===== config.mk =====
export PLATFORM = ihp-sg13g2
export DESIGN_NAME = ext_ram_loader_flat
export DESIGN_NICKNAME = d
export VERILOG_FILES = /design/src/rtl/ext_ram_loader_if.sv /design/src/rtl/ext_ram_loader.sv /design/src/flat_wrapper.sv
export SDC_FILE = /design/constraint.sdc
export NUM_CORES = 1
export LEC_CHECK = 0
export ABC_AREA = 1
export BUFFER_PORTS_ARGS = -buffer_cell sg13g2_buf_2
export CAP_MARGIN = 20
export CORE_AREA = 35 35 130 133
export CTS_CLUSTER_SIZE = 6
export DETAILED_ROUTE_END_ITERATION = 16
export DIE_AREA = 0 0 165 168
export PLACE_DENSITY = 0.81
export SLEW_MARGIN = 25
export SYNTH_ARGS = -nofsm -noshare
export SYNTH_HDL_FRONTEND = slang
export SYNTH_SLANG_ARGS = --single-unit

===== constraint.sdc =====
create_clock -name clk -period 1.31 [get_ports clk]
set_input_delay 0.262 -clock clk [delete_from_list [all_inputs] [get_ports clk]]
set_output_delay 0.262 -clock clk [all_outputs]
set_load 0.01 [all_outputs]

===== src/rtl/ext_ram_loader_if.sv =====
// LLR stream and external RAM write bus seen by ext_ram_loader.
// master = LLR source / RAM observer, slave = the loader itself.
interface ext_ram_loader_if #(
  parameter int unsigned IN_WIDTH   = 8,
  parameter int unsigned LLR_WIDTH  = 6,
  parameter int unsigned ADDR_WIDTH = 8
);
  logic signed [IN_WIDTH-1:0]    llr_in;
  logic                          llr_valid;
  logic                          llr_ready;
  logic [ADDR_WIDTH-1:0]         ram_addr;
  logic [3*LLR_WIDTH-1:0]        ram_data;
  logic                          ram_we;
  logic                          ram_cs;

  modport master (
    output llr_in, llr_valid,
    input  llr_ready, ram_addr, ram_data, ram_we, ram_cs
  );

  modport slave (
    input  llr_in, llr_valid,
    output llr_ready, ram_addr, ram_data, ram_we, ram_cs
  );
endinterface


===== src/rtl/ext_ram_loader.sv =====
// Saturates a stream of channel LLRs to LLR_WIDTH bits, packs three per word
// and writes one NUM_WORDS frame into the external LLR RAM from address 0.
module ext_ram_loader #(
  parameter int unsigned IN_WIDTH   = 8,
  parameter int unsigned LLR_WIDTH  = 6,
  parameter int unsigned ADDR_WIDTH = 8,
  parameter int unsigned NUM_WORDS  = 256
) (
  input  logic                 clk,
  input  logic                 rst_n,
  input  logic                 start,
  input  logic                 abort,
  ext_ram_loader_if.slave      bus,
  output logic                 busy,
  output logic                 done
);

  localparam int unsigned DATA_WIDTH = 3 * LLR_WIDTH;
  localparam int          LLR_MAX    = (1 << (LLR_WIDTH - 1)) - 1;
  localparam int          LLR_MIN    = -(1 << (LLR_WIDTH - 1));
  localparam logic [ADDR_WIDTH-1:0] LAST_WORD = ADDR_WIDTH'(NUM_WORDS - 1);

  typedef enum logic [1:0] {
    IDLE = 2'd0,
    FILL = 2'd1,
    LAST = 2'd2,
    DONE = 2'd3
  } state_t;

  state_t                    r_state;
  logic [1:0]                r_lane;
  logic [ADDR_WIDTH-1:0]     r_word_cnt;
  logic [2*LLR_WIDTH-1:0]    r_pack;
  logic [ADDR_WIDTH-1:0]     r_addr;
  logic [DATA_WIDTH-1:0]     r_data;
  logic                      r_cs;
  logic                      r_busy;
  logic                      r_done;

  logic [LLR_WIDTH-1:0]      w_sat;
  logic                      w_hs;

  // Clamp a signed sample into the signed LLR_WIDTH range.
  function automatic logic [LLR_WIDTH-1:0] sat_llr(input logic signed [IN_WIDTH-1:0] x);
    if (int'(x) > LLR_MAX) begin
      sat_llr = {1'b0, {(LLR_WIDTH-1){1'b1}}};
    end else if (int'(x) < LLR_MIN) begin
      sat_llr = {1'b1, {(LLR_WIDTH-1){1'b0}}};
    end else begin
      sat_llr = x[LLR_WIDTH-1:0];
    end
  endfunction

  assign w_sat = sat_llr(bus.llr_in);
  assign w_hs  = bus.llr_valid && (r_state == FILL);

  // Control FSM, lane packing and registered RAM strobe.
  always_ff @(posedge clk or negedge rst_n) begin
    if (!rst_n) begin
      r_state    <= IDLE;
      r_lane     <= 2'd0;
      r_word_cnt <= '0;
      r_pack     <= '0;
      r_addr     <= '0;
      r_data     <= '0;
      r_cs       <= 1'b0;
      r_busy     <= 1'b0;
      r_done     <= 1'b0;
    end else begin
      r_cs   <= 1'b0;
      r_done <= 1'b0;
      if (abort) begin
        // Any strobe already on the bus this cycle still completes.
        r_state    <= IDLE;
        r_lane     <= 2'd0;
        r_word_cnt <= '0;
        r_pack     <= '0;
        r_busy     <= 1'b0;
      end else begin
        case (r_state)
          IDLE: begin
            if (start) begin
              r_state    <= FILL;
              r_lane     <= 2'd0;
              r_word_cnt <= '0;
              r_busy     <= 1'b1;
            end
          end
          FILL: begin
            if (w_hs) begin
              case (r_lane)
                2'd0: begin
                  r_pack[LLR_WIDTH-1:0] <= w_sat;
                  r_lane                <= 2'd1;
                end
                2'd1: begin
                  r_pack[2*LLR_WIDTH-1:LLR_WIDTH] <= w_sat;
                  r_lane                          <= 2'd2;
                end
                default: begin
                  r_data <= {w_sat, r_pack};
                  r_addr <= r_word_cnt;
                  r_cs   <= 1'b1;
                  r_lane <= 2'd0;
                  // Counter parks on the last word so ram_addr never wraps.
                  if (r_word_cnt == LAST_WORD) begin
                    r_state <= LAST;
                  end else begin
                    r_word_cnt <= r_word_cnt + ADDR_WIDTH'(1);
                  end
                end
              endcase
            end
          end
          LAST: begin
            r_state <= DONE;
            r_done  <= 1'b1;
          end
          DONE: begin
            r_state <= IDLE;
            r_busy  <= 1'b0;
          end
          default: begin
            r_state <= IDLE;
            r_busy  <= 1'b0;
          end
        endcase
      end
    end
  end

  assign bus.llr_ready = (r_state == FILL);
  assign bus.ram_addr  = r_addr;
  assign bus.ram_data  = r_data;
  assign bus.ram_cs    = r_cs;
  assign bus.ram_we    = r_cs;
  assign busy          = r_busy;
  assign done          = r_done;

endmodule


===== src/flat_wrapper.sv =====
// flat-port wrapper written by rule: the top's interface ports become plain ports
module ext_ram_loader_flat 
#(
  parameter int unsigned IN_WIDTH   = 8,
  parameter int unsigned LLR_WIDTH  = 6,
  parameter int unsigned ADDR_WIDTH = 8,
  parameter int unsigned NUM_WORDS  = 256
)
  (clk, rst_n, start, abort, busy, done, bus_llr_in, bus_llr_valid, bus_llr_ready, bus_ram_addr, bus_ram_data, bus_ram_we, bus_ram_cs);
  ext_ram_loader_if #(.IN_WIDTH(IN_WIDTH), .LLR_WIDTH(LLR_WIDTH), .ADDR_WIDTH(ADDR_WIDTH)) bus_i ();
  input  logic clk;
  input  logic rst_n;
  input  logic start;
  input  logic abort;
  output logic busy;
  output logic done;
  input wire logic [$bits(bus_i.llr_in)-1:0] bus_llr_in;
  input wire logic [$bits(bus_i.llr_valid)-1:0] bus_llr_valid;
  output wire logic [$bits(bus_i.llr_ready)-1:0] bus_llr_ready;
  output wire logic [$bits(bus_i.ram_addr)-1:0] bus_ram_addr;
  output wire logic [$bits(bus_i.ram_data)-1:0] bus_ram_data;
  output wire logic [$bits(bus_i.ram_we)-1:0] bus_ram_we;
  output wire logic [$bits(bus_i.ram_cs)-1:0] bus_ram_cs;
  assign bus_i.llr_in = bus_llr_in;
  assign bus_i.llr_valid = bus_llr_valid;
  assign bus_llr_ready = bus_i.llr_ready;
  assign bus_ram_addr = bus_i.ram_addr;
  assign bus_ram_data = bus_i.ram_data;
  assign bus_ram_we = bus_i.ram_we;
  assign bus_ram_cs = bus_i.ram_cs;
  ext_ram_loader #(.IN_WIDTH(IN_WIDTH), .LLR_WIDTH(LLR_WIDTH), .ADDR_WIDTH(ADDR_WIDTH), .NUM_WORDS(NUM_WORDS)) u_core (.clk(clk), .rst_n(rst_n), .start(start), .abort(abort), .bus(bus_i), .busy(busy), .done(done));
endmodule

# After elaboration in Yosys (flattened, before gate mapping)
# Cells that the tools add are included.
# op_classes
magnitude_cmp	2
muxes	33
n_reduce_logical	17
n_addsub	1
n_bitwise	2
n_eq_ne	10
# op_table
operator	count
8-bit two-way mux	5
12-bit two-way mux	3
6-bit two-way mux	4
2-bit two-way mux	8
8-bit case mux with 2 select lines	1
3-bit != test, second input constant	3
3-bit AND reduction	3
8-bit by 1-bit adder with 8-bit output, second input constant	1
8-bit == test, second input constant	1
8-bit by 6-bit greater-than comparator with 1-bit output, second input constant	1
8-bit by 6-bit < comparator with 1-bit output, second input constant	1
1-bit two-way mux	8
2-bit case mux with 2 select lines	2
2-bit case mux with 4 select lines	1
4-bit AND reduction	2
2-bit nonzero test	4
3-bit by 2-bit != test with 1-bit output, second input constant	2
3-bit nonzero test	2
5-bit AND reduction	1
2-bit by 1-bit == test with 1-bit output, second input constant	2
2-bit == test, second input constant	2
2-bit logical NOT	2
1-bit inverter	2
1-bit case mux with 2 select lines	1
other kinds (3)	3
# totals
output_inout_bits	31
regBits	53

# Logic depth before layout (Yosys ltp)
# Gate-level depths: netlist (run 1).
# logic_depth
word_depth	7
ltp_mapped	9
ltp_nobuf	9

# Worst setup path before layout (run 1)
# OpenSTA, ideal clock, no wires.
# synth_timing
kind	input to register
from	in abort
to	reg u_core.r_data[12] (netlist: u_core.bus.ram_data[12])
required_ns	1.188
arrival_ns	1.013
slack_ns	0.174
stages	5
cell_sequence	nor3_2 -> inv_4 -> nor2_2 -> buf_8 -> mux2_1
# synth_via
elab_chain_len	2
# synth_rtl
item	line	source
start: declaration	flat_wrapper.sv:14	input logic abort;
1-bit inverter (no line)	-	
4-bit AND reduction (no line)	-	
end signal: assignment	ext_ram_loader.sv:101	r_data <= {w_sat, r_pack};
end: declaration	ext_ram_loader.sv:35	logic [DATA_WIDTH-1:0] r_data;
# Every way passes these cells.
# A chain may end at the register's enable or synchronous reset.

# Worst setup path in the final report (run 1)
# layout_timing
from	reg u_core.r_state[0]
to	reg u_core.r_word_cnt[5]
# layout_via
elab_chain_len	4
elab_cells_between_ends	11
# layout_rtl
item	line	source
start: declaration	ext_ram_loader.sv:30	state_t r_state;
start signal: assignment	ext_ram_loader.sv:60	r_state <= IDLE;
start signal: assignment	ext_ram_loader.sv:74	r_state <= IDLE;
start signal: assignment	ext_ram_loader.sv:83	r_state <= FILL;
2-bit by 1-bit == test with 1-bit output	ext_ram_loader.sv:55, ext_ram_loader.sv:80	
1-bit logical AND	ext_ram_loader.sv:55	assign w_hs = bus.llr_valid && (r_state == FILL);
3-bit by 2-bit != test with 1-bit output (no line)	-	
5-bit AND reduction (no line)	-	
end signal: assignment	ext_ram_loader.sv:109	r_word_cnt <= r_word_cnt + ADDR_WIDTH'(1);
end: declaration	ext_ram_loader.sv:32	logic [ADDR_WIDTH-1:0] r_word_cnt;
# Parallel ways exist; a longest one is shown, timed or not.

==> results.md, run 1 <==
Clock tree:
- The total setup buffers inserted after CTS is 0.
- The root buffer cell chosen for the clock tree is sg13g2_buf_4.
- The insertion delay to the later sink of the worst-skew pair is roughly 0.23 ns.
- The H-tree was split into 3 levels.
- In this run, post-CTS repair resized a total of 0 instances.
- Counting along the longest clock path gives a buffer depth of 2.
- CTS saw 53 sinks.
- In this run, post-CTS hold repair placed 0 buffers.
- TritonCTS built the clock tree.
- Clock tree synthesis inserted a total of 9 buffers.
- Clock-pin slew was measured on the worst setup and hold paths at about 0.050 ns.

Floorplanning:
- The floorplan step defined a die boundary enclosing around 28000 um2.
- The width of the chip is about 170 um.
- The number of tap instances is 0.
- The die boundary height is 168 um.
- The number of top-level pins is 44.
- The core box area is roughly 8900 um2.
- The floorplan has 25 rows.
- For this configuration, the core starts out at a cell density of between 40 and 50%.

Power and ir drop:
- Across the VDD grid, the largest voltage drop is between 6000 and 7000 uV.
- In this run, the clock network consumes between 10% and 20% of the power.
- The part of the power in registers is between 60% and 70%.
- The net switching power is just under 0.0008 W.
- The part of the power in combinational logic is roughly 16%.
- The reported leakage power is approximately 270 nW.
- The power density normalized to cell area is 775 nW/um2.
- The internal power of the cells totals 0.00300 W.
- Net switching is a little over a fifth of the power.

Worst setup path:
- The maximum fanout along the worst path is 6.
- At the worst endpoint, the arrival time is approximately 1.3 ns.
- The reg-to-reg critical path endpoint is u_core.r_word_cnt[5]$_DFFE_PN0P_.
- The worst register-to-register path begins at u_core.r_state[0]$_DFFE_PN0P_.
- The setup path with the least slack is of type reg2reg.
- Data on the critical path is required at its endpoint by 1.42 ns.
- The reg2reg setup slack is around 0.16 ns.
- The number of cells on the worst reg-to-reg path is 7.
- The element type at the critical path end is a flop.
- The critical path startpoint category is a flop.

STA:
- Dividing the final minimum period by the clock period gives a little under 90%.
- Measured against its own limit, the worst slew margin works out to 88.7%.
- The maximum clock frequency is about 0.87 GHz.
- For the finished layout, the period the worst path requires is about 1.2 ns.
- The number of max-slew violations in the final report is 0.
- The max-fanout violation count is 0.
- For the pin with the worst max-slew slack, the measured transition is around 0.28 ns.
- Between clock sinks in the finished design, the worst skew comes to approximately 0.0055 ns.
- The final hold violation count is 0.
- In the final timing run, aggregate negative setup slack is 0 ns.
- The total setup violations reported at the end of the flow is 0.
- Setup repair after global routing left no endpoint under its margin.

Logic synthesis:
- The area of the mapped netlist is 4260 um2.
- In the synthesized netlist, the number of instances is 224.
- The post-synthesis cell type count is 25.
- For this run, the number of Yosys warnings is 1.
- The average instance area after synthesis is approximately 19 um2.
- Summing the sequential cell areas from Yosys gives 61.0% of the chip area.
- The number of nets in the synthesized netlist is 237.
- Counting flops and latches in the post-synthesis netlist gives between 50 and 60.

Layout:
- The layout overhead on the synthesized area is 15.0%.
- For this run, the post-layout net count is approximately 300.
- 0 antenna diodes ended up in the layout.
- The ratio of cells with drive above 1 in the final layout is between 20% and 30%.
- The final non-filler cell area is roughly 4900 um2.
- Cells fill a little over half of the core in the end.

GRT:
- Entering global routing, the biggest net connects 9 pins.
- The number of global-route vias before repair is between 1500 and 2000.
- The total routing resource utilization after global routing is around 4%.
- The number of antenna violations at the first check in global routing came to 0.
- The first global-routing pass estimated 12000 um of wire.
- The aggregate global routing overflow is 0.

Placement:
- Summing all placed instances gives a cell area of between 4000 and 5000 um2.
- After legalization and detailed placement, the total HPWL measured about 6400 um.
- Input and output buffers added on the ports amount to 43.
- The congestion estimate from routability-driven global placement came to about 0.53.

Run:
- Max-cap violations in this run came to 0.

Detailed routing:
- After detailed routing, the average wire length per cell comes to between 20 and 30 um.
- The first TritonRoute pass finished after 4 iterations.
- The total number of vias is around 1700.
- The detailed router finished its first iteration with between 90 and 100 violations.
- Dividing the detail-routed via count by the number of cells gives approximately 5.8.
- The number of nets still failing antenna checks after routing is 0.
- The remaining design rule violation count is 0.
- The final wirelength is 7820 um.

Status:
- The flow ran to the end, and the final reports show no timing, DRC or antenna violations.

Min path:
- The path class of the tightest hold or removal check is in2async.
==> sequential cells by signal (all words and copies together) (netlist names) <==
signal / flops
u_core.r_lane: 2
u_core.bus.ram_addr: 8
u_core.r_state: 2
u_core.bus.ram_cs: 1
u_core.done: 1
u_core.r_pack: 12
u_core.r_word_cnt: 8
u_core.busy: 1
u_core.bus.ram_data: 18
==> cell type report <==
type / instances / area (um2)
inverter: 21 / 127
multi-input combinational: 143 / 1450
timing repair buffer: 67 / 579
clock inverter: 3 / 16.3
fill: 498 / 4040
clock buffer: 9 / 131
sequential: 53 / 2600
==> through the flow <==
step           cells  setup WS, ns  hold slack (ns)  power [W]
2_1_floorplan    224         0.174            0.267    0.00295
3_3_place_gp     284        0.0948            0.273    0.00322
3_5_place_dp     284        0.0669            0.278    0.00325
4_1_cts          296         0.185            0.264    0.00383
5_1_grt          296        0.0552            0.245    0.00397
6_report         296         0.159            0.265    0.00380
==> layout by cell type (no fill, tap or decap), drive strengths merged <==
cell | Yosys | routed
a21o | 3 | 3
a21oi | 17 | 17
a22oi | 1 | 1
buf | 7 | 76
dfrbpq | 53 | 53
inv | 21 | 24
mux2 | 19 | 19
nand2 | 37 | 37
nand2b | 2 | 2
nand3 | 13 | 13
nand4 | 6 | 6
nor2 | 19 | 19
nor2b | 2 | 2
nor3 | 7 | 7
o21ai | 14 | 14
xnor2 | 2 | 2
xor2 | 1 | 1
==> cell usage after synthesis <==
cell / number / area share, %
sg13g2_dfrbpq_1: 53 / 61
sg13g2_nand2_1: 34 / 5.8
sg13g2_mux2_1: 19 / 8.1
sg13g2_inv_1: 18 / 2.3
sg13g2_a21oi_1: 17 / 3.6
sg13g2_nor2_1: 17 / 2.9
sg13g2_o21ai_1: 14 / 3.0
sg13g2_nand3_1: 13 / 2.8
sg13g2_nand4_1: 6 / 1.5
sg13g2_nor3_1: 5 / 1.1
sg13g2_a21o_1: 3 / 0.90
sg13g2_buf_1: 3 / 0.51
sg13g2_nand2_2: 3 / 0.77
sg13g2_buf_2: 2 / 0.43
sg13g2_buf_8: 2 / 1.1
sg13g2_inv_4: 2 / 0.51
sg13g2_nor2_2: 2 / 0.51
sg13g2_nor2b_1: 2 / 0.43
sg13g2_nor3_2: 2 / 0.77
sg13g2_xnor2_1: 2 / 0.68
sg13g2_a22oi_1: 1 / 0.25
sg13g2_inv_2: 1 / 0.17
sg13g2_nand2b_1: 1 / 0.21
sg13g2_nand2b_2: 1 / 0.34
sg13g2_xor2_1: 1 / 0.34
==> worst max path at each step <==
stage                             startpoint  slack [ns]                             endpoint
2_1_floorplan                          abort        0.17  u_core.bus.ram_data[12]$_DFFE_PN0P_
3_3_place_gp                           abort        0.09     u_core.r_word_cnt[5]$_DFFE_PN0P_
5_1_grt        u_core.r_state[0]$_DFFE_PN0P_        0.06   u_core.bus.ram_addr[3]$_DFFE_PN0P_
6_report       u_core.r_state[0]$_DFFE_PN0P_        0.16     u_core.r_word_cnt[5]$_DFFE_PN0P_
4_1_cts        u_core.r_state[0]$_DFFE_PN0P_        0.19     u_core.r_word_cnt[5]$_DFFE_PN0P_
3_5_place_dp                           abort        0.07     u_core.r_word_cnt[5]$_DFFE_PN0P_
==> routing by layer <==
metal | GRT usage, % | vias up | wire length, um
Metal1 | - | 935 | -
Metal2 | 9.19 | 772 | 4140
Metal3 | 6.62 | 20 | 3560
Metal4 | 0 | 0 | 118
Metal5 | 0 | - | 0
==> critical path, cell delays in order, from the launching register on <==
cell	delay [ns]
sg13g2_dfrbpq_1	0.24
sg13g2_nor2_1	0.08
sg13g2_nand3_1	0.08
sg13g2_nand3_1	0.18
sg13g2_nor2_2	0.10
sg13g2_buf_1	0.15
sg13g2_nand4_1	0.14
sg13g2_nand2_1	0.06
==> power groups by stage <==
| stage | Clock (W) | Combinational [W] | Sequential (W) |
|---|---|---|---|
| floorplan | 0 | 0.000317 | 0.00264 |
| global placement | 0 | 0.000600 | 0.00262 |
| detailed placement | 0 | 0.000623 | 0.00263 |
| CTS | 0.000609 | 0.000627 | 0.00259 |
| global route | 0.000667 | 0.000691 | 0.00261 |
| finish | 0.000593 | 0.000611 | 0.00259 |
==> kinds of logic after synthesis <==
family | synth area share [%]
and+or+nand+nor | 17.1
muxes | 8.10
AOI/OAI and AO/OA | 7.76
DFF | 61.0
xor gates and xnor gates | 1.02
buffers and inverters | 5.03
Note: power is estimated with default switching activity, not from simulation.
==> run 2: changes to the inputs <==
--- a/config.mk
+++ b/config.mk
@@ -13,6 +13,7 @@
 export DETAILED_ROUTE_END_ITERATION = 16
 export DIE_AREA = 0 0 165 168
 export PLACE_DENSITY = 0.81
+export RECOVER_POWER = 50
 export SLEW_MARGIN = 25
 export SYNTH_ARGS = -nofsm -noshare
 export SYNTH_HDL_FRONTEND = slang
==> results.md, run 2 (synthesis gave the netlist of run 1 again) <==
STA:
- Setup repair after global routing left no endpoint under its margin.
- The setup slack of the critical path after layout is 0.159 ns (+0.0000110 ns).
- The total setup violations reported at the end of the flow is 0 (unchanged).
- The final-layout setup total negative slack is 0 ns (unchanged).
- The remaining max-slew budget at the tightest pin is 88.7% (unchanged).
- The slew at the pin closest to its max-slew limit is 0.283 ns (-0.000000238 ns).
- The post-layout minimum cycle time is 1.15 ns (-0.0000110 ns).
- The clock tree skew after final layout is 0.00547 ns (-0.00000597 ns).
- The maximum clock frequency is 0.869 GHz (about the same).
- The max-fanout violation count was 0 (unchanged).
- The number of max-slew violations in the final report came to 0 (unchanged).
- The ratio of final minimum period to clock period is 87.9% (about the same).
- The final hold violation count is 0 (unchanged).

Clock tree:
- The post-cts repair resize count is 0 (unchanged).
- The number of CTS-inserted buffers was 9 (unchanged).
- The count of clock tree sinks is 53 (unchanged).
- The number of H-tree branching levels was 3 (unchanged).
- The number of buffers added to fix hold violations after cts is 0 (unchanged).
- The insertion delay to the later sink of the worst-skew pair is 0.23 ns (about the same).
- The TritonCTS clock tree is built.
- The maximum clock path buffer count came to 2 (unchanged).
- Clock tree synthesis selected as its root buffer the cell sg13g2_buf_4.
- The clock transition at the registers of the reported paths is 0.05 ns (about the same).
- The total setup buffers inserted after CTS is 0 (unchanged).

GRT:
- The number of antenna violations at the first check in global routing is 0 (unchanged).
- The largest net degree at the start of global routing came to 9 (unchanged).
- The number of global-route vias before repair came to 1848 (unchanged).
- The aggregate global routing overflow is 0 (unchanged).
- The total routing resource utilization after global routing is 3.90% (unchanged).
- The first-pass GRT wire length is 12000 um (unchanged).

Worst setup path:
- The critical path startpoint category is a flop.
- The maximum fanout along the worst path is 6 (unchanged).
- The worst setup path is captured at a flop.
- The critical path data required time is 1.42 ns (about the same).
- The critical path class is reg2reg.
- The worst path arrival time is 1.26 ns (about the same).

Layout:
- The ratio of cells with drive above 1 in the final layout is 17.6% (-5.4 points).
- Leaving out fill and tap cells, the most frequent cells in the layout are 53 x sg13g2_dfrbpq_1, 35 x sg13g2_buf_1, 34 x sg13g2_nand2_1.
- The diode insertion count for antenna repair is 0 (unchanged).
- The most frequent standard cell in the layout excluding fill and tap cells is sg13g2_dfrbpq_1.
- The final cell utilization of the core is 54.5% (-0.32 points).
- The layout net count is 308 (unchanged).
- The final non-filler cell area was 4870 um2 (-0.59%).
- The layout overhead on the synthesized area is 14.3%.
- The flip-flop count of the largest register, all copies and words added came to 18 (unchanged).

Placement:
- The standard cell area after detailed placement was 4750 um2 (unchanged).
- The number of buffers added on ports was 43 (unchanged).
- The global placer's final weighted congestion is 0.526 (unchanged).
- The post-place setup slack is 0.0669 ns (unchanged).
- The HPWL reported at the end of detailed placement came to 6380 um (unchanged).

Detailed routing:
- The total number of vias came to 1721 (-0.35%).
- The detailed-routing iteration count for the pre-antenna-repair pass is 4 (unchanged).
- The final wirelength is 7810 um (-0.13%).
- The per-cell routed wire length came to 26.4 um (-0.13%).
- The number of nets still failing antenna checks after routing is 0 (unchanged).
- The number of vias per cell is 5.81 (-0.35%).
- The number of DRC markers in iteration 0 is 94 (+2.2%).
- The remaining design rule violation count is 0 (unchanged).

Min path:
- The type of the worst min-delay path is in2reg.

Power and ir drop:
- The power density normalized to cell area is 777 nW/um2 (+0.18%).
- The clock power share is 15.7% (about the same).
- The part of the power in combinational logic is 15.8% (-0.3 points).
- The net switching power is 0.000795 W (about the same).
- The overall power after layout is 0.00378 W (-0.42%).
- The internal power contribution is 0.00298 W (-0.51%).
- The peak supply drop is 6480 uV (about the same).
- The reported leakage power is 274 nW (about the same).
- The fraction of power spent switching nets is 21.0% (+0.076 points).
- The part of the power in registers came to 68.5% (+0.2 points).

Run:
- The max-cap check violation count is 0 (unchanged).

Floorplanning:
- The number of tap instances is 0 (unchanged).
- The number of top-level pins is 44 (unchanged).
- The core box area is 8940 um2 (unchanged).
- The standard-cell row count is 25 (unchanged).
- The die boundary height is 168 um (unchanged).
- The floorplan die area is 27700 um2 (unchanged).
- The width of the chip is 165 um (unchanged).
- The initial standard-cell utilization of the core is 47.6% (unchanged).

Status:
- The flow ran to the end, and the final reports show no timing, DRC or antenna violations.
run 2: cell count changes in the layout (fill, tap and decap cells not counted):
cell	previous run	this run
sg13g2_buf_1	19	35
sg13g2_buf_2	47	31
run 2: critical path, stage by stage, from the launching register on:
cell and delay, ns:
sg13g2_dfrbpq_1 0.24, sg13g2_nor2_1 0.08, sg13g2_nand3_1 0.08, sg13g2_nand3_1 0.18, sg13g2_nor2_2 0.10, sg13g2_buf_1 0.15
sg13g2_nand4_1 0.14, sg13g2_nand2_1 0.06
run 2: worst paths after layout:
check	cells after the start	slack (ns)	startpoint	to
worst max register to register	7	0.16	u_core.r_state[0]$_DFFE_PN0P_	u_core.r_word_cnt[5]$_DFFE_PN0P_
worst min register to register	2	0.29	u_core.busy$_DFFE_PN0P_	u_core.busy$_DFFE_PN0P_
worst min-delay path	4	0.28	abort	u_core.done$_DFF_PN0_
worst max-delay path	7	0.16	u_core.r_state[0]$_DFFE_PN0P_	u_core.r_word_cnt[5]$_DFFE_PN0P_
max in group asynchronous	3	0.55	rst_n	u_core.bus.ram_data[0]$_DFFE_PN0P_
min in group asynchronous	1	0.34	rst_n	u_core.r_word_cnt[3]$_DFFE_PN0P_
run 2: through the flow:
stage | cells | hold WS [ns]
after global placement | 284 | 0.273
after CTS | 296 | 0.264
final | 296 | 0.280
after global routing | 296 | 0.270
after detailed placement | 284 | 0.278
after floorplan | 224 | 0.267
run 2: power groups by stage:
| stage | sequential (W) | combinational (W) | clock (W) |
|---|---|---|---|
| finish | 0.00259 | 0.000597 | 0.000593 |
| global route | 0.00261 | 0.000676 | 0.000667 |
| CTS | 0.00259 | 0.000627 | 0.000609 |
| detailed placement | 0.00263 | 0.000623 | 0 |
| global placement | 0.00262 | 0.000600 | 0 |
| floorplan | 0.00264 | 0.000317 | 0 |
run 2: final cells by class:
cell class              instances  area [um2]
flip-flops and latches         53        2600
repair buffers                 67         550
clock inverters                 3        16.3
clock buffers                   9         131
fillers                       502        4070
inverters                      21         127
multi-input cells             143        1450
run 2: per-layer routing:
| layer | up-vias | global-route usage, % | wire length [um] |
|---|---|---|---|
| Metal1 | 936 | - | - |
| Metal2 | 765 | 9.19 | 4140 |
| Metal3 | 20 | 6.62 | 3550 |
| Metal4 | 0 | 0 | 118 |
| Metal5 | - | 0 | 0 |
==> run 3: changes to the inputs <==
==> constraint.sdc (replaced) <==
create_clock -name clk -period 1.36 [get_ports clk]
set_input_delay 0.272 -clock clk [delete_from_list [all_inputs] [get_ports clk]]
set_output_delay 0.272 -clock clk [all_outputs]
set_load 0.01 [all_outputs]
==> results.md, run 3 (synthesis gave the netlist of run 1 again) <==
Layout:
- The flip-flop count of the largest register, all copies and words added is 18 (unchanged).
- The layout overhead on the synthesized area is 14.3% (about the same).
- The layout net count is 308 (unchanged).
- Leaving out fill and tap cells, the most frequent cell in the layout is sg13g2_dfrbpq_1.
- The library cells used most frequently in the layout, excluding fill and tap cells, are 53 x sg13g2_dfrbpq_1, 36 x sg13g2_buf_1, 34 x sg13g2_nand2_1.
- The diode insertion count for antenna repair is 0 (unchanged).
- The ratio of cells with drive above 1 in the final layout is 17.2% (-0.34 points).
- The count of placed standard cells in the final layout, fillers left out came to 296 (unchanged).

Clock tree:
- The insertion delay to the later sink of the worst-skew pair is 0.23 ns (about the same).
- The clock transition at the registers of the reported paths is 0.05 ns (about the same).
- The tree is rooted in a sg13g2_buf_4.
- The maximum clock path buffer count is 2 (unchanged).
- The number of CTS-inserted buffers is 9 (unchanged).
- The total setup buffers inserted after CTS was 0 (unchanged).
- The number of buffers added to fix hold violations after cts came to 0 (unchanged).
- The post-cts repair resize count was 0 (unchanged).
- The count of clock tree sinks is 53 (unchanged).
- The TritonCTS clock tree is built.
- The number of H-tree branching levels was 3 (unchanged).

GRT:
- The number of global-route vias before repair was 1870 (+1.2%).
- The Metal3 track demand over resource is 6.50% (-0.12 points).
- The total routing resource utilization after global routing is 3.91% (+0.014 points).
- The largest net degree at the start of global routing is 9 (unchanged).
- The Metal4 track demand over resource is 0% (unchanged).
- The global routing stage identified its most utilized layer as Metal2.
- The number of antenna violations at the first check in global routing is 0 (unchanged).
- The Metal2 track demand over resource is 9.39% (+0.21 points).
- The aggregate global routing overflow is 0 (unchanged).
- The first-pass GRT wire length is 12000 um (+0.18%).

STA:
- The worst hold-check slack is 0.294 ns (+0.0141 ns).
- The final-layout setup total negative slack is 0 ns (unchanged).
- The remaining max-slew budget at the tightest pin is 90.8% (+2.1 points).
- The final hold violation count came to 0 (unchanged).
- The number of max-slew violations in the final report is 0 (unchanged).
- The clock tree skew after final layout is 0.00744 ns (+0.00198 ns).
- The post-layout minimum cycle time was 1.15 ns (-0.00165 ns).
- Setup repair after global routing left no endpoint under its margin.
- The slew at the pin closest to its max-slew limit is 0.231 ns (-0.0516 ns).
- The max-fanout violation count is 0 (unchanged).
- The maximum clock frequency is 0.870 GHz (+0.14%).
- The total setup violations reported at the end of the flow is 0 (unchanged).
- The setup slack of the critical path after layout came to 0.210 ns (+0.0517 ns).
- The ratio of final minimum period to clock period is 84.5% (-3.4 points).

Placement:
- The post-place setup slack was 0.0975 ns (+0.0306 ns).
- The number of cells after detailed placement is 284 (unchanged).
- The HPWL reported at the end of detailed placement is 6320 um (-0.82%).
- The number of buffers added on ports is 43 (unchanged).
- The global placer's final weighted congestion is 0.523 (-0.57%).

Power and ir drop:
- The power density normalized to cell area came to 744 nW/um2 (-4.2%).
- The reported leakage power was 277 nW (+1.1%).
- The peak supply drop is 5530 uV (-15%).

Min path:
- The startpoint identified for the worst hold timing path is u_core.r_pack[10]$_DFFE_PN0P_.
- The tightest min-delay check is of the reg2reg type.
- The path with the worst hold slack has its endpoint at u_core.r_pack[10]$_DFFE_PN0P_.
- The number of cells on the worst hold path is 2 (-2).

Detailed routing:
- The number of nets still failing antenna checks after routing is 0 (unchanged).
- The detailed-routing iteration count for the pre-antenna-repair pass is 4 (unchanged).
- The number of DRC markers in iteration 0 is 79 (-16%).
- The number of vias per cell is 5.91 (+1.7%).
- The final wirelength is 7750 um (-0.81%).
- The remaining design rule violation count is 0 (unchanged).
- The total number of vias is 1750 (+1.7%).
- The per-cell routed wire length is 26.2 um (-0.81%).

Floorplanning:
- The standard-cell row count was 25 (unchanged).
- The width of the chip is 165 um (unchanged).
- The floorplan die area was 27700 um2 (unchanged).
- The core box area is 8940 um2 (unchanged).
- The number of tap instances is 0 (unchanged).
- The number of top-level pins came to 44 (unchanged).
- The die boundary height was 168 um (unchanged).
- The initial standard-cell utilization of the core is 47.6% (unchanged).

Worst setup path:
- The critical path data required time was 1.47 ns (+0.05 ns).
- The worst path arrival time was 1.26 ns (about the same).
- The reg2reg setup slack is 0.21 ns (+0.05 ns).
- The depth of the worst register-to-register path is 8 (+1).
- The worst setup path is launched from a flop.
- The maximum fanout along the worst path came to 8 (+2).
- The worst register-to-register path ends at u_core.r_word_cnt[6]$_DFFE_PN0P_.
- STA classifies the critical path endpoint as a flop.
- The startpoint identified for the worst register-to-register timing path is u_core.r_state[0]$_DFFE_PN0P_.
- The worst setup path is of the reg2reg kind.

Run:
- The max-cap check violation count was 0 (unchanged).

Status:
- The flow ran to the end, and the final reports show no timing, DRC or antenna violations.
-- run 3: power breakdown --
group | internal (W) | switching (W)
registers | 0.00241 | 0.0000863
clock network | 0.000250 | 0.000313
logic | 0.000212 | 0.000348
-- run 3: how the worst max path moves through the flow --
stage,to,cells past startpoint,from
after floorplan,u_core.bus.ram_data[12]$_DFFE_PN0P_,5,abort
after global placement,u_core.bus.ram_addr[4]$_DFFE_PN0P_,8,abort
after detailed placement,u_core.bus.ram_addr[4]$_DFFE_PN0P_,8,abort
after CTS,u_core.bus.ram_addr[4]$_DFFE_PN0P_,8,u_core.r_state[0]$_DFFE_PN0P_
after global routing,u_core.r_word_cnt[6]$_DFFE_PN0P_,8,u_core.r_state[0]$_DFFE_PN0P_
final,u_core.r_word_cnt[6]$_DFFE_PN0P_,8,u_core.r_state[0]$_DFFE_PN0P_
-- run 3: layout make-up --
type	count	area, um2
Clock buffer	9	131
Clock inverter	3	16.3
Multi-Input combinational cell	143	1450
Sequential cell	53	2600
Fill cell	499	4070
Timing Repair Buffer	67	548
Inverter	21	127
-- run 3: worst max-delay path, stage by stage (launching register included) --
cell             delay (ns)
sg13g2_dfrbpq_1        0.24
sg13g2_nor2_1          0.08
sg13g2_nand3_1         0.08
sg13g2_nand3_1         0.16
sg13g2_nor2_2          0.18
sg13g2_nand2_2         0.15
sg13g2_nand2_2         0.05
sg13g2_nand2_1         0.05
sg13g2_nand2_1         0.04
-- run 3: through the flow --
| stage | utilization [%] | total power [W] | area (um2) |
|---|---|---|---|
| after floorplan | - | 0.00284 | 4260 |
| after global placement | 53.1 | 0.00309 | 4750 |
| after detailed placement | 53.1 | 0.00311 | 4750 |
| after CTS | 54.8 | 0.00367 | 4900 |
| after global routing | 54.4 | 0.00379 | 4860 |
| final | 54.4 | 0.00362 | 4860 |
-- run 3: metal layers --
metal	wire length (um)	part of all wire [%]
Metal2	4000	52
Metal3	3570	46
Metal4	180	2.3
Metal5	0	0
